--- src/rtl/fetch_unit.sv ---
// Instruction-fetch stage: owns the PC, fills a 2-entry prefetch queue from
// combinational instruction memory and presents the head to decode.
module fetch_unit #(
  parameter int unsigned ADDR_W   = 7,
  parameter int unsigned INSTR_W  = 32,
  parameter int unsigned PC_STEP  = 2,
  parameter int unsigned RESET_PC = 0
) (
  input  logic               clk,
  input  logic               reset,
  output logic [ADDR_W-1:0]  imem_addr,
  input  logic [INSTR_W-1:0] imem_instr,
  output logic               out_valid,
  input  logic               out_ready,
  output logic [INSTR_W-1:0] out_instr,
  output logic [ADDR_W-1:0]  out_pc,
  input  logic               redirect_valid,
  input  logic [ADDR_W-1:0]  redirect_pc,
  input  logic               halt_req,
  output logic               halted
);

  localparam int unsigned CNT_W = 2;

  typedef enum logic {
    FETCH  = 1'b0,
    HALTED = 1'b1
  } state_t;

  state_t              state_q;
  state_t              state_d;
  logic [ADDR_W-1:0]   pc_q;
  logic [CNT_W-1:0]    count_q;
  logic [INSTR_W-1:0]  q_instr [2];
  logic [ADDR_W-1:0]   q_pc    [2];

  logic                pop_c;
  logic                push_c;
  logic                wr_idx_c;
  logic [ADDR_W-1:0]   redirect_tgt_c;

  // Redirect targets are always halfword aligned.
  assign redirect_tgt_c = redirect_pc & ~ADDR_W'(1);

  assign imem_addr = pc_q;
  assign out_valid = (count_q != CNT_W'(0));
  assign out_instr = q_instr[0];
  assign out_pc    = q_pc[0];
  assign halted    = (state_q == HALTED);

  // FSM state register.
  always_ff @(posedge clk or posedge reset) begin
    if (reset) begin
      state_q <= FETCH;
    end else begin
      state_q <= state_d;
    end
  end

  // Next state, push/pop decisions and tail slot selection.
  always_comb begin
    state_d  = state_q;
    pop_c    = out_valid & out_ready;
    push_c   = 1'b0;
    wr_idx_c = 1'(count_q - {1'b0, pop_c});
    case (state_q)
      FETCH: begin
        push_c = !halt_req && !redirect_valid &&
                 ((count_q != CNT_W'(2)) || pop_c);
        if (halt_req && !redirect_valid) begin
          state_d = HALTED;
        end
      end
      HALTED: begin
        if (redirect_valid) begin
          state_d = FETCH;
        end
      end
    endcase
  end

  // PC, occupancy and queue storage; a pop shifts slot 1 into the head and a
  // same-cycle push into slot 0 overrides that shift.
  always_ff @(posedge clk or posedge reset) begin
    if (reset) begin
      pc_q       <= ADDR_W'(RESET_PC);
      count_q    <= '0;
      q_instr[0] <= '0;
      q_instr[1] <= '0;
      q_pc[0]    <= '0;
      q_pc[1]    <= '0;
    end else begin
      if (redirect_valid) begin
        pc_q <= redirect_tgt_c;
      end else if (push_c) begin
        pc_q <= pc_q + ADDR_W'(PC_STEP);
      end

      if (redirect_valid) begin
        count_q <= '0;
      end else begin
        case ({push_c, pop_c})
          2'b10:   count_q <= count_q + CNT_W'(1);
          2'b01:   count_q <= count_q - CNT_W'(1);
          default: count_q <= count_q;
        endcase
      end

      if (pop_c) begin
        q_instr[0] <= q_instr[1];
        q_pc[0]    <= q_pc[1];
      end
      if (push_c) begin
        q_instr[wr_idx_c] <= imem_instr;
        q_pc[wr_idx_c]    <= pc_q;
      end
    end
  end

endmodule

--- config.mk ---
export PLATFORM = asap7
export DESIGN_NAME = fetch_unit
export DESIGN_NICKNAME = d
export VERILOG_FILES = /design/src/rtl/fetch_unit.sv
export SDC_FILE = /design/constraint.sdc
export NUM_CORES = 1
export LEC_CHECK = 0
export ABC_CLOCK_PERIOD_IN_PS = 210
export BUFFER_PORTS_ARGS = -buffer_cell BUFx2_ASAP7_75t_R
export CAP_MARGIN = 20
export CELL_PAD_IN_SITES_DETAIL_PLACEMENT = 0
export CELL_PAD_IN_SITES_GLOBAL_PLACEMENT = 1
export CORE_ASPECT_RATIO = 1.2
export CORE_MARGIN = 1.2
export CORE_UTILIZATION = 41
export CORNER = BC
export DETAILED_ROUTE_END_ITERATION = 8
export GPL_TIMING_DRIVEN = 1
export PLACE_DENSITY_LB_ADDON = 0.1
export RECOVER_POWER = 25
export SYNTH_ARGS = -nofsm -noshare
export SYNTH_HDL_FRONTEND = slang
export SYNTH_SLANG_ARGS = --single-unit
--- constraint.sdc ---
# times in ps, capacitances in fF
create_clock -name clk -period 210 [get_ports clk]
set_clock_uncertainty 20 [all_clocks]
set_input_delay 42 -clock clk [delete_from_list [all_inputs] [get_ports clk]]
set_output_delay 42 -clock clk [all_outputs]
set_load 10 [all_outputs]
* Word level (Yosys, flattened, before mapping)
Cells that the tools add are included.
Word-level totals: register bits after elaboration 88, output and inout bits 48
Operators by class: equality and inequality tests 3, magnitude comparators 2, bitwise gates (word level) 3, add/subtract/negate cells 4, multiplexer cells 18, reductions and logical operators 10
Operator list (count):
- bitwise mux 64 bit | 1
- two-way mux 32 bit | 2
- two-way mux 64 bit | 1
- demux 32 bit (select 1 bit) | 1
- two-way mux 7 bit | 4
- bitwise mux 14 bit | 1
- two-way mux 14 bit | 1
- adder 7 x 2 -> 7 bit (second input constant) | 1
- demux 7 bit (select 1 bit) | 1
- logical AND 1 bit | 4
- one-hot mux 2 bit (2 select lines) | 1
- nonzero test 2 bit | 2
- two-way mux 1 bit | 3
- nonzero test 3 bit | 1
- adder 2 x 1 -> 2 bit (second input constant) | 1
- == test 2 x 1 -> 1 bit (second input constant) | 1
- == test 2 bit (second input constant) | 1
- greater-or-equal comparator 2 bit (second input constant) | 1
- logical NOT 1 bit | 2
- less-than comparator 2 x 1 -> 1 bit (second input constant) | 1
- two-way mux 2 bit | 1
- != test 2 bit (second input constant) | 1
- NOT 1 -> 2 bit | 1
- one-hot mux 1 bit (2 select lines) | 1
- 5 further kinds | 5

* Depth between registers and ports, before layout
Gate-level depths: netlist (run 1).
depth in word-level cells 10, gate-level depth with buffers 8

* Worst setup path before layout (run 1)
OpenSTA, ideal clock, no wires.
kind reg2reg, start point register count_q[1], end point register q_instr[18] (netlist bit), arrival time 167.0 ps, period minus slack after synthesis 202.0 ps, data required time 175.0 ps, slack 8.0 ps, library setup time 15.0 ps, cell stages (with the launch flop) 7, cell sequence DFFASRHQNx1 > INVx1 > AND3x1 > BUFx2 > BUFx2 > OA211x2 > AOI21x1
Between the ends: word-level cells in the longest chain between the ends 9, elaborated cells on any way between the ends 14
Ends and longest elaborated chain:
- start: declaration | line 33 | logic [CNT_W-1:0] count_q;
- start signal: assignment | line 103 | 2'b10: count_q <= count_q + CNT_W'(1);
- start signal: assignment | line 104 | 2'b01: count_q <= count_q - CNT_W'(1);
- start signal: assignment | line 105 | default: count_q <= count_q;
- nonzero test 2 bit | line 46 | assign out_valid = (count_q != CNT_W'(0));
- bitwise AND 1 bit | line 63 | pop_c = out_valid & out_ready;
- subtractor 1 bit | line 65 | wr_idx_c = 1'(count_q - {1'b0, pop_c});
- NOT 1 -> 2 bit (not written as such) | line 114 | q_instr[wr_idx_c] <= imem_instr;
- greater-or-equal comparator 2 bit (not written as such) or less-than comparator 2 x 1 -> 1 bit (tied branches) | line 114
- logical AND 1 bit (not written as such) | line 114
- two-way mux 32 bit (not written as such) | line 114
- demux 32 bit (select 1 bit) | line 114
- bitwise mux 64 bit | line 114
- end signal: indexed assignment | line 114
- end: declaration | line 34 | logic [INSTR_W-1:0] q_instr [2];
Parallel ways exist; a longest one is shown, timed or not. A chain may end at the register's enable or synchronous reset.

* Final worst setup path (run 1)
start point register count_q[1], end point output out_valid
Between the ends: word-level cells in the longest chain between the ends 1
Ends and longest elaborated chain:
- nonzero test 2 bit | line 46
- end: declaration | line 13 | output logic out_valid,
Every way passes these cells.

==> key figures, run 1 <==
Worst setup path
  • Worst EP required: 148 ps
  • CP endpoint kind: primary output
  • CP max FO: 8
  • CP Launch Type: register
  • Worst setup path category: reg2out
  • Reg2reg setup slack: -1 ps
  • Worst Path Arrival: 153 ps

STA
  • Final hold violations: 0
  • Final setup viols: 14
  • Tmin final: 215 ps
  • Relative slew margins: 66.2%
  • Final period utilization: 103%
  • Slew Limit Fails: 0
  • Unrepaired setup endpoints after global routing: true
  • Post-route worst setup slack: -5.29 ps
  • Fmax: 4.64 GHz
  • Transition time at the pin with the least slew margin: 108 ps

Synthesis
  • Mapped Area: 70.5 µm²
  • Avg Cell Area, Syn: 0.143 µm²
  • Top cells by count, synth: DFFASRHQNx1, INVx1, BUFx2
  • Ranking of synthesized cells by area: DFFASRHQNx1, AO221x1, BUFx2
  • Post-synthesis sequential area ratio: 46.2%
  • Async set-reset flop share out of synthesis: 100%
  • Syn Inst Count: 493
  • Primary FF master, synth: DFFASRHQNx1
  • Top-area cell type share of the netlist area: 46.2%
  • Largest area contributor in the netlist: DFFASRHQNx1
  • Post-synthesis cell type count: 28
  • Most frequent cell after synthesis: DFFASRHQNx1
  • Register bit count reported by yosys: 86
  • Synth Warn #: 1

Floorplanning
  • Die Ht: 16.8 µm
  • Core ar.: 167 µm²
  • Rows: 52
  • Die width: 14.4 µm
  • Die area: 241 µm²
  • I/O pins: 92
  • Initial Util: 42.3%

Final layout
  • Final nets: 757
  • Non-filler instance count after layout: 821
  • FF+latch area: 32.6 µm²
  • # fillers: 940
  • Share of post-route cells with drive strength above 1: 38.6%
  • Multi-input combinational cell area: 27.3 µm²
  • N_diodes: 0
  • Synth-to-layout area growth: 26.5%

Min path
  • Worst hold path class: in2reg

Place
  • Gpl congestion: 0.547
  • Placed cell count: 717
  • PortBufs: 89
  • Detail Placement HPWL: 1.09 mm

Power and ir drop
  • Max VDD drop: 5.17 mV
  • PD cells: 23,700 nW/µm²
  • Final Power: 0.00211 W
  • Static Leak: 42.7 nW
  • Combinational share of power: 38.8%
  • Clk pwr share: 19.6%
  • Sequential Power Share: 41.5%
  • Internal: 0.00126 W
  • Psw: 0.000851 W
  • Switching share of power: 40.3%

Detailed routing
  • Vias post-DR: 5,462
  • Drt first-iter violations: 208
  • Wl on M2: 555 µm
  • M4 Wirelength: 146 µm
  • Vias per cell: 6.65
  • Routed len/inst: 1.98 µm
  • Routed wire length on M3: 847 µm
  • Drt total wl: 1.63 mm
  • Post-route ant nets: 0
  • Drt drc: 0
  • 1st-pass router iterations: 5

Global route
  • First-pass GRT wire length: 2.61 mm
  • Vias in the first global route: 5,282
  • Total global routing overflow: 0
  • Largest net degree at the start of global routing: 35
  • Total GRT Usage: 8.36%

Clock tree
  • Worst skew pair latency: 48 ps
  • Clock sinks: 86
  • Longest Clk Path Bufs: 2
  • Root Buffer Master: BUFx4
  • H-tree Lvls: 3
  • TritonCTS buffer count: 9
  • Clk slew on worst S/H paths: 19 ps
  • TritonCTS clock tree: built

Job
  • Maxcap violations: 0

Run status
  • Status: finished with violations
  • Failing checks: setup timing
per-layer routing:
layer | global-route usage (%) | part of all wire, %
M7 | 0 | 0
M6 | 0 | 0
M5 | 3.39 | 4.7
M4 | 2.11 | 9.0
M3 | 18.0 | 52
M2 | 17.2 | 34
power groups by stage:
stage	sequential [W]	clock (W)	combinational, W
finish	0.000878	0.000415	0.000820
global route	0.000888	0.000439	0.000853
CTS	0.000879	0.000423	0.000821
detailed placement	0.000901	0	0.000769
global placement	0.000899	0	0.000765
floorplan	0.000886	0	0.000701
final cells by class:
type | instances | share of cell area, %
clock buffers | 13 | 1.88
clock inverters | 2 | 0.180
inverters | 85 | 4.27
multi-input cells | 236 | 30.6
flip-flops and latches | 86 | 36.6
well taps | 104 | 3.40
tie cells | 87 | 4.27
repair buffers | 208 | 18.8
critical path, cell delays in order, from the launching register on:
cell and delay (ps):
DFFASRHQNx1 51, NAND2x2 16, BUFx6f 16, BUFx12f 16
sequential cells by signal (all words and copies together) (netlist names):
register   cells
q_pc           6
imem_addr      6
q_instr       32
count_q        2
halted         1
out_instr     32
out_pc         7
final timing paths:
kind | depth (start not counted) | endpoint | start
worst max-delay path | 3 | out_valid | count_q[1]
worst max register to register | 7 | out_instr[13] | count_q[1]
min in group asynchronous | 4 | q_instr[21] | reset
max in group asynchronous | 5 | out_instr[30] | reset
worst min register to register | 1 | q_instr[4] | q_instr[4]
worst min-delay path | 3 | imem_addr[1] | redirect_pc[1]
cells by family after synthesis:
group                  after synthesis  share of synthesized area, %
DFF                                 86                          46.2
other                                2                         0.124
AOI/OAI and AO/OA                  167                          29.6
buffers and inverters              169                          15.0
and+or+nand+nor                     69                          9.10
per-stage QoR:
step / utilization, % / setup WS (ps) / hold slack (ps) / TNS (ps) / instance area (µm²)
global route: 53.4 / -11.2 / 0.153 / -129 / 89.1
CTS: 53.1 / -7.82 / 0.933 / -7.82 / 88.6
finish: 53.4 / -5.29 / 3.38 / -11.5 / 89.1
floorplan: - / 8.01 / 17.2 / 0 / 74.2
global placement: 48.1 / 6.92 / 18.1 / 0 / 80.3
detailed placement: 48.1 / 7.95 / 18.6 / 0 / 80.3
timing repair:
item / CTS / global route
endpoints found under the setup margin: 6 / 12
gates resized for setup: 9 / 9
pin swaps: 1 / 2
endpoints found under the hold margin: 64 / 0
cloned: 0 / 1
hold buffers: 75 / 0
setup buffers: 8 / 5
placed cells by master (no fill, tap or decap):
| cell type | synthesis | layout |
|---|---|---|
| NOR2x1 | 3 | 3 |
| INVx3 | 0 | 1 |
| NAND2x2 | 2 | 2 |
| BUFx6f | 6 | 12 |
| AND4x1 | 3 | 3 |
| BUFx4 | 0 | 9 |
| OR5x1 | 1 | 1 |
| AOI21x1 | 38 | 38 |
| OAI21x1 | 42 | 42 |
| INVx2 | 1 | 2 |
| AND5x1 | 1 | 1 |
| NAND2x1 | 4 | 4 |
| BUFx12f | 0 | 1 |
| BUFx12 | 0 | 1 |
| BUFx8 | 0 | 3 |
| DFFASRHQNx1 | 86 | 86 |
| TIELOx1 | 1 | 1 |
| BUFx4f | 2 | 4 |
| OR4x1 | 3 | 3 |
| TIEHIx1 | 1 | 86 |
| INVx1 | 83 | 82 |
| BUFx3 | 7 | 26 |
| OA211x2 | 40 | 40 |
| AND3x4 | 1 | 1 |
| AND2x2 | 4 | 4 |
| AO221x1 | 42 | 42 |
| INVx5 | 1 | 1 |
| AND3x1 | 43 | 42 |
| AO21x1 | 3 | 3 |
| INVx4 | 0 | 1 |
| AND3x2 | 0 | 1 |
| OR3x1 | 3 | 3 |
| OR2x2 | 1 | 1 |
| BUFx2 | 69 | 165 |
| AO31x2 | 2 | 2 |
(Power assumes the default switching activity.)
==> run 2: changes to the inputs <==
==> constraint.sdc (replaced) <==
# times in ps, capacitances in fF
create_clock -name clk -period 210 [get_ports clk]
set_clock_uncertainty 20 [all_clocks]
set_input_delay 42 -clock clk [delete_from_list [all_inputs] [get_ports clk]]
set_output_delay 42 -clock clk [all_outputs]
set_load 5 [all_outputs]
==> run 2 against run 1 <==
  * The flow still finishes with violations (setup timing)
  * Clock-buffer cell count decreased by 1
  * Largest cell class unchanged
  * Clock power down 4%
  * First-iteration DRC count decreased by 19%
  * Highest routed layer unchanged
  * Core utilization is 0.37 points lower
==> key figures, run 2 (synthesis gave the netlist of run 1 again) <==
Run status
  • Status: finished with violations
  • Failing checks: setup timing

Floorplanning
  • Die width: 14.4 µm (unchanged)
  • Initial Util: 42.3% (unchanged)
  • I/O pins: 92 (unchanged)
  • Core ar.: 167 µm² (unchanged)
  • Die area: 241 µm² (unchanged)
  • Rows: 52 (unchanged)
  • Die Ht: 16.8 µm (unchanged)

Clock tree
  • TritonCTS clock tree: built
  • TritonCTS buffer count: 9 (unchanged)
  • Root Buffer Master: BUFx4
  • Clock sinks: 86 (unchanged)
  • Clk slew on worst S/H paths: 19 ps (about the same)
  • H-tree Lvls: 3 (unchanged)
  • Worst skew pair latency: 48 ps (about the same)
  • Longest Clk Path Bufs: 2 (unchanged)

Worst setup path
  • Buf/Inv on CP: 2 (unchanged)
  • Worst setup path category: reg2out
  • CP endpoint kind: primary output
  • Critical path's largest stage delay: 51 ps (about the same)
  • CP Launch Type: register
  • Cell repeated most along the worst path: BUFx6f
  • Family with the most delay on the worst path: flip-flops
  • Reg2reg setup slack: 5 ps (+6 ps)
  • CP max FO: 8 (unchanged)
  • Worst Path Arrival: 149 ps (-4 ps)
  • Worst EP required: 148 ps (about the same)
  • Crit-path cells: NAND2x2 -> BUFx6f -> BUFx6f
  • Slowest stage cell, crit path: DFFASRHQNx1

Detailed routing
  • Vias per cell: 6.70 (+0.74%)
  • Routed len/inst: 2.01 µm (+1.5%)
  • Drt first-iter violations: 168 (-19%)
  • Drt drc: 0 (unchanged)
  • Post-route ant nets: 0 (unchanged)
  • 1st-pass router iterations: 4 (-1)
  • Vias post-DR: 5,489 (+0.49%)
  • Drt total wl: 1.65 mm (+1.2%)

Place
  • PortBufs: 89 (unchanged)
  • Detail Placement HPWL: 1.11 mm (+1.7%)
  • Gpl congestion: 0.555 (+1.5%)
  • Placed cell count: 719 (+0.28%)

STA
  • Final setup viols: 1 (-13)
  • Unrepaired setup endpoints after global routing: true
  • Post-route worst setup slack: -1.21 ps (+4.08 ps)
  • Fmax: 4.73 GHz (+1.9%)
  • Final hold violations: 0 (unchanged)
  • Transition time at the pin with the least slew margin: 136 ps (+27.6 ps)
  • Slew Limit Fails: 0 (unchanged)
  • Tmin final: 211 ps (-4.08 ps)
  • Setup TNS: -1.21 ps (+10.3 ps)
  • Final period utilization: 101% (-1.9 points)
  • Relative slew margins: 57.5% (-8.6 points)

Power and ir drop
  • PD cells: 21,900 nW/µm² (-7.4%)
  • Final Power: 0.00194 W (-8.1%)
  • Static Leak: 41.8 nW (-2.0%)
  • Max VDD drop: 4.64 mV (-10%)

Final layout
  • Synth-to-layout area growth: 25.6%
  • Final nets: 754 (-0.40%)
  • Final core utilization: 53.1% (-0.37 points)
  • Most common cell after layout, fill and taps aside: BUFx2
  • Most frequent cells in the layout: BUFx2, DFFASRHQNx1, TIEHIx1
  • N_diodes: 0 (unchanged)
  • Share of post-route cells with drive strength above 1: 38.6% (about the same)
  • Non-filler instance count after layout: 819 (-0.24%)

Global route
  • Largest net degree at the start of global routing: 29 (-17%)
  • Vias in the first global route: 5,210 (-1.4%)
  • Total global routing overflow: 0 (unchanged)
  • Total GRT Usage: 8.44% (+0.077 points)
  • First-pass GRT wire length: 2.63 mm (+0.54%)

Job
  • Maxcap violations: 0 (unchanged)

Min path
  • Worst hold path class: in2reg
-- run 2: cell types whose count changed in the layout (fill, tap and decap cells not counted) --
cell	previous run	this run
BUFx3	26	29
INVx4	1	2
INVx1	82	81
INVx2	2	3
INVx5	1	2
BUFx4f	4	0
BUFx12f	1	0
BUFx8	3	1
-- run 2: tightest hold or removal path: stages --
cell     delay [ps]
BUFx2            10
BUFx2            13
AO221x1          19
-- run 2: area by class of cell --
| cell class | instances | area [µm²] |
|---|---|---|
| Clock inverter | 4 | 0.350 |
| Clock buffer | 12 | 1.40 |
| Fill cell | 923 | 78.3 |
| Inverter | 85 | 3.82 |
| Multi-Input combinational cell | 236 | 27.3 |
| Tie cell | 87 | 3.81 |
| Sequential cell | 86 | 32.6 |
| Tap cell | 104 | 3.03 |
| Timing Repair Buffer | 205 | 16.2 |
-- run 2: per-stage QoR --
| step | instance area (µm²) | hold slack (ps) | worst slack [ps] |
|---|---|---|---|
| after floorplan | 74.2 | 17.2 | 8.01 |
| after global placement | 80.4 | 18.2 | -0.171 |
| after detailed placement | 80.4 | 18.5 | -0.275 |
| final | 88.5 | 2.72 | -1.21 |
| after CTS | 88.4 | 1.34 | -4.55 |
| after global routing | 88.5 | 1.45 | -6.17 |
-- run 2: routing by layer --
| metal | routed length (µm) | vias to the layer above | track usage, % | share of wire (%) |
|---|---|---|---|---|
| M6 | 0 | 0 | 0 | 0 |
| M3 | 857 | 343 | 18.2 | 52 |
| M4 | 131 | 72 | 1.62 | 8.0 |
| M5 | 81 | 0 | 3.05 | 4.9 |
| M1 | - | 2016 | - | - |
| M7 | 0 | - | 0 | 0 |
| M2 | 576 | 3058 | 18.1 | 35 |
-- run 2: where the power goes --
part	leakage (nW)	switching [W]	internal [W]	total, W
clock network	1.37	0.000223	0.000174	0.000398
registers	10.5	0.000105	0.000773	0.000878
logic	30.0	0.000388	0.000278	0.000666
total	41.8	0.000717	0.00123	0.00194
-- run 2: worst paths after layout --
kind                       cells after the start            end           start
min reg2reg                                    1    q_instr[25]     q_instr[25]
max in group asynchronous                      5    q_instr[12]           reset
max reg2reg                                    6  out_instr[12]      count_q[1]
min in group asynchronous                      4  out_instr[15]           reset
max                                            3      out_valid      count_q[1]
min                                            3   imem_addr[1]  redirect_pc[1]
-- run 2: what timing repair did --
action / in CTS / in global routing
hold buffers: 76 / 0
hold endpoints to repair: 67 / 0
setup buffers: 6 / 2
gates resized for setup: 7 / 9
pin swaps: 1 / 1
setup endpoints to repair: 44 / 52
==> run 3: changes to the inputs <==
--- a/config.mk
+++ b/config.mk
@@ -6,15 +6,15 @@
 export NUM_CORES = 1
 export LEC_CHECK = 0
 export ABC_CLOCK_PERIOD_IN_PS = 210
-export BUFFER_PORTS_ARGS = -buffer_cell BUFx2_ASAP7_75t_R
 export CAP_MARGIN = 20
 export CELL_PAD_IN_SITES_DETAIL_PLACEMENT = 0
 export CELL_PAD_IN_SITES_GLOBAL_PLACEMENT = 1
 export CORE_ASPECT_RATIO = 1.2
 export CORE_MARGIN = 1.2
-export CORE_UTILIZATION = 41
+export CORE_UTILIZATION = 45
 export CORNER = BC
 export DETAILED_ROUTE_END_ITERATION = 8
+export DONT_BUFFER_PORTS = 1
 export GPL_TIMING_DRIVEN = 1
 export PLACE_DENSITY_LB_ADDON = 0.1
 export RECOVER_POWER = 25
==> run 3 against run 2 <==
  * The flow still finishes with violations (setup timing)
  * Non-clock buffer count decreased by 37
  * Clock-buffer cell count increased by 2
  * Sequential power about the same
  * Combinational power decreased by 8.9%
  * Via count decreased by 1.1%
  * Worst hold slack improved by 1.4 ps
==> key figures, run 3 (synthesis gave the netlist of run 1 again) <==
Clock tree
  • Clk slew on worst S/H paths: 18 ps (about the same)
  • Longest Clk Path Bufs: 2 (unchanged)
  • TritonCTS clock tree: built
  • TritonCTS buffer count: 9 (unchanged)
  • H-tree Lvls: 3 (unchanged)
  • Worst skew pair latency: 48 ps (about the same)
  • Clock sinks: 86 (unchanged)
  • Root Buffer Master: BUFx4

Detailed routing
  • Drt total wl: 1.65 mm (about the same)
  • Vias per cell: 6.99 (+4.3%)
  • Drt first-iter violations: 159 (-5.4%)
  • Vias post-DR: 5,429 (-1.1%)
  • 1st-pass router iterations: 4 (unchanged)
  • Post-route ant nets: 0 (unchanged)
  • Drt drc: 0 (unchanged)
  • Routed len/inst: 2.12 µm (+5.5%)

Worst setup path
  • Reg-to-reg endpoint: out_instr[24]
  • Slowest stage cell, crit path: DFFASRHQNx1
  • Worst R2R Start: count_q[0]
  • CP endpoint kind: register
  • CP max FO: 20 (+12)
  • Critical path's largest stage delay: 50 ps (about the same)
  • Worst Path Arrival: 226 ps (+77 ps)
  • Worst R2R Path Depth: 7 (+1)
  • Crit-path cells: NAND2x2 -> BUFx6f -> NAND2x1 -> BUFx4f -> AO221x1 -> OAI21x1 -> BUFx2
  • Worst EP required: 226 ps (+78 ps)
  • CP Launch Type: register
  • Reg2reg setup slack: -0.2 ps (-5 ps)
  • Critical path startpoint: count_q[0]
  • Worst setup path category: reg2reg

Floorplanning
  • Rows: 50 (-3.8%)
  • Die width: 13.8 µm (-3.8%)
  • Core ar.: 153 µm² (-8.2%)
  • Die area: 223 µm² (-7.5%)
  • Die Ht: 16.1 µm (-3.9%)
  • Initial Util: 46.0% (+3.8 points)
  • I/O pins: 92 (unchanged)

Run status
  • Status: finished with violations
  • Failing checks: setup timing

STA
  • Final period utilization: 100% (-0.47 points)
  • Fmax: 4.76 GHz (+0.47%)
  • Final hold violations: 0 (unchanged)
  • Tmin final: 210 ps (-0.979 ps)
  • Post-route worst setup slack: -0.235 ps (+0.979 ps)
  • Transition time at the pin with the least slew margin: 82.3 ps (-53.6 ps)
  • Final setup viols: 2 (+1)
  • Unrepaired setup endpoints after global routing: true
  • Slew Limit Fails: 0 (unchanged)
  • Relative slew margins: 74.3% (+17 points)

Final layout
  • Multi-input combinational cell area: 27.3 µm² (unchanged)
  • Most common cell after layout, fill and taps aside: BUFx2
  • Final nets: 717 (-4.9%)
  • Synth-to-layout area growth: 21.1%
  • Post-route cell area: 85.4 µm² (-3.6%)
  • Share of post-route cells with drive strength above 1: 34.9% (-3.7 points)
  • FF+latch area: 32.6 µm² (unchanged)
  • Most frequent cells in the layout: BUFx2, DFFASRHQNx1, TIEHIx1
  • N_diodes: 0 (unchanged)
  • # fillers: 816 (-12%)

Power and ir drop
  • Max VDD drop: 4.05 mV (-13%)
  • PD cells: 21,600 nW/µm² (-1.5%)
  • Static Leak: 39.7 nW (-5.2%)

Global route
  • Total GRT Usage: 9.20% (+0.76 points)
  • Vias in the first global route: 5,101 (-2.1%)
  • Total global routing overflow: 0 (unchanged)
  • First-pass GRT wire length: 2.63 mm (+0.23%)
  • Largest net degree at the start of global routing: 27 (-6.9%)

Min path
  • Worst hold path class: in2reg
  • Hold Path Origin: redirect_pc[6]
  • Worst Hold End: imem_addr[6]
  • Worst Hold Depth: 3 (unchanged)

Place
  • Pre-CTS setup slack: 10.7 ps (+10.9 ps)
  • Gpl congestion: 0.531 (-4.4%)
  • Detail Placement HPWL: 1.05 mm (-5.8%)
  • Post-DP Area: 73.6 µm² (-8.5%)
  • PortBufs: 0 (-100%)

Job
  • Maxcap violations: 0 (unchanged)
## run 3: timing repair
| item | in CTS | in global routing |
|---|---|---|
| pin swaps | 0 | 2 |
| endpoints found under the hold margin | 102 | 3 |
| setup buffers | 4 | 2 |
| cloned | 0 | 1 |
| hold buffers | 127 | 3 |
| gates resized for setup | 4 | 8 |
| endpoints found under the setup margin | 3 | 37 |
## run 3: layout make-up
cell class / count / area share (%)
Multi-Input combinational cell: 236 / 32.0
Sequential cell: 86 / 38.2
Timing Repair Buffer: 168 / 15.8
Clock buffer: 14 / 1.62
Tie cell: 87 / 4.46
Clock inverter: 1 / 0.0854
Inverter: 85 / 4.44
Tap cell: 100 / 3.42
## run 3: stage by stage
| step | hold WS [ps] | TNS [ps] | power (W) | cells | utilization [%] |
|---|---|---|---|---|---|
| after floorplan | 17.2 | 0 | 0.00144 | 578 | - |
| after global placement | 18.2 | 0 | 0.00141 | 625 | 48.1 |
| after detailed placement | 18.5 | 0 | 0.00141 | 625 | 48.1 |
| after CTS | 0.158 | 0 | 0.00184 | 771 | 55.4 |
| after global routing | 0.932 | -16.9 | 0.00190 | 777 | 55.8 |
| final | 4.13 | -0.338 | 0.00184 | 777 | 55.8 |
## run 3: worst max-delay path, delay by kind of cell (launching register included)
family | cells | cell delay, ps
AO/OA/AOI/OAI | 2 | 37
buffers and inverters | 3 | 49
flip-flops | 1 | 50
AND/OR/NAND/NOR | 2 | 29
## run 3: report_power, final
group / total [W] / leakage, nW / internal (W) / switching, W
clock network: 0.000356 / 1.06 / 0.000150 / 0.000205
registers: 0.000881 / 10.5 / 0.000774 / 0.000106
logic: 0.000607 / 28.1 / 0.000234 / 0.000373
## run 3: how the worst max path moves through the flow
stage                          to  depth (start not counted)  slack, ps
floorplan             q_instr[18]                          6          8
global placement       q_instr[7]                          5         10
detailed placement     q_instr[7]                          5         11
CTS                 out_instr[24]                          7          2
global route        out_instr[24]                          7         -4
finish              out_instr[24]                          7       -0.2
## run 3: per-layer routing
| layer | share of wire, % | GRT usage, % | wire length, µm | vias to the layer above |
|---|---|---|---|---|
| M1 | - | - | - | 1941 |
| M2 | 37 | 20.4 | 609 | 3079 |
| M3 | 49 | 18.6 | 814 | 348 |
| M4 | 9.4 | 2.53 | 154 | 61 |
| M5 | 4.1 | 3.48 | 68 | 0 |
| M6 | 0 | 0 | 0 | 0 |
| M7 | 0 | 0 | 0 | - |
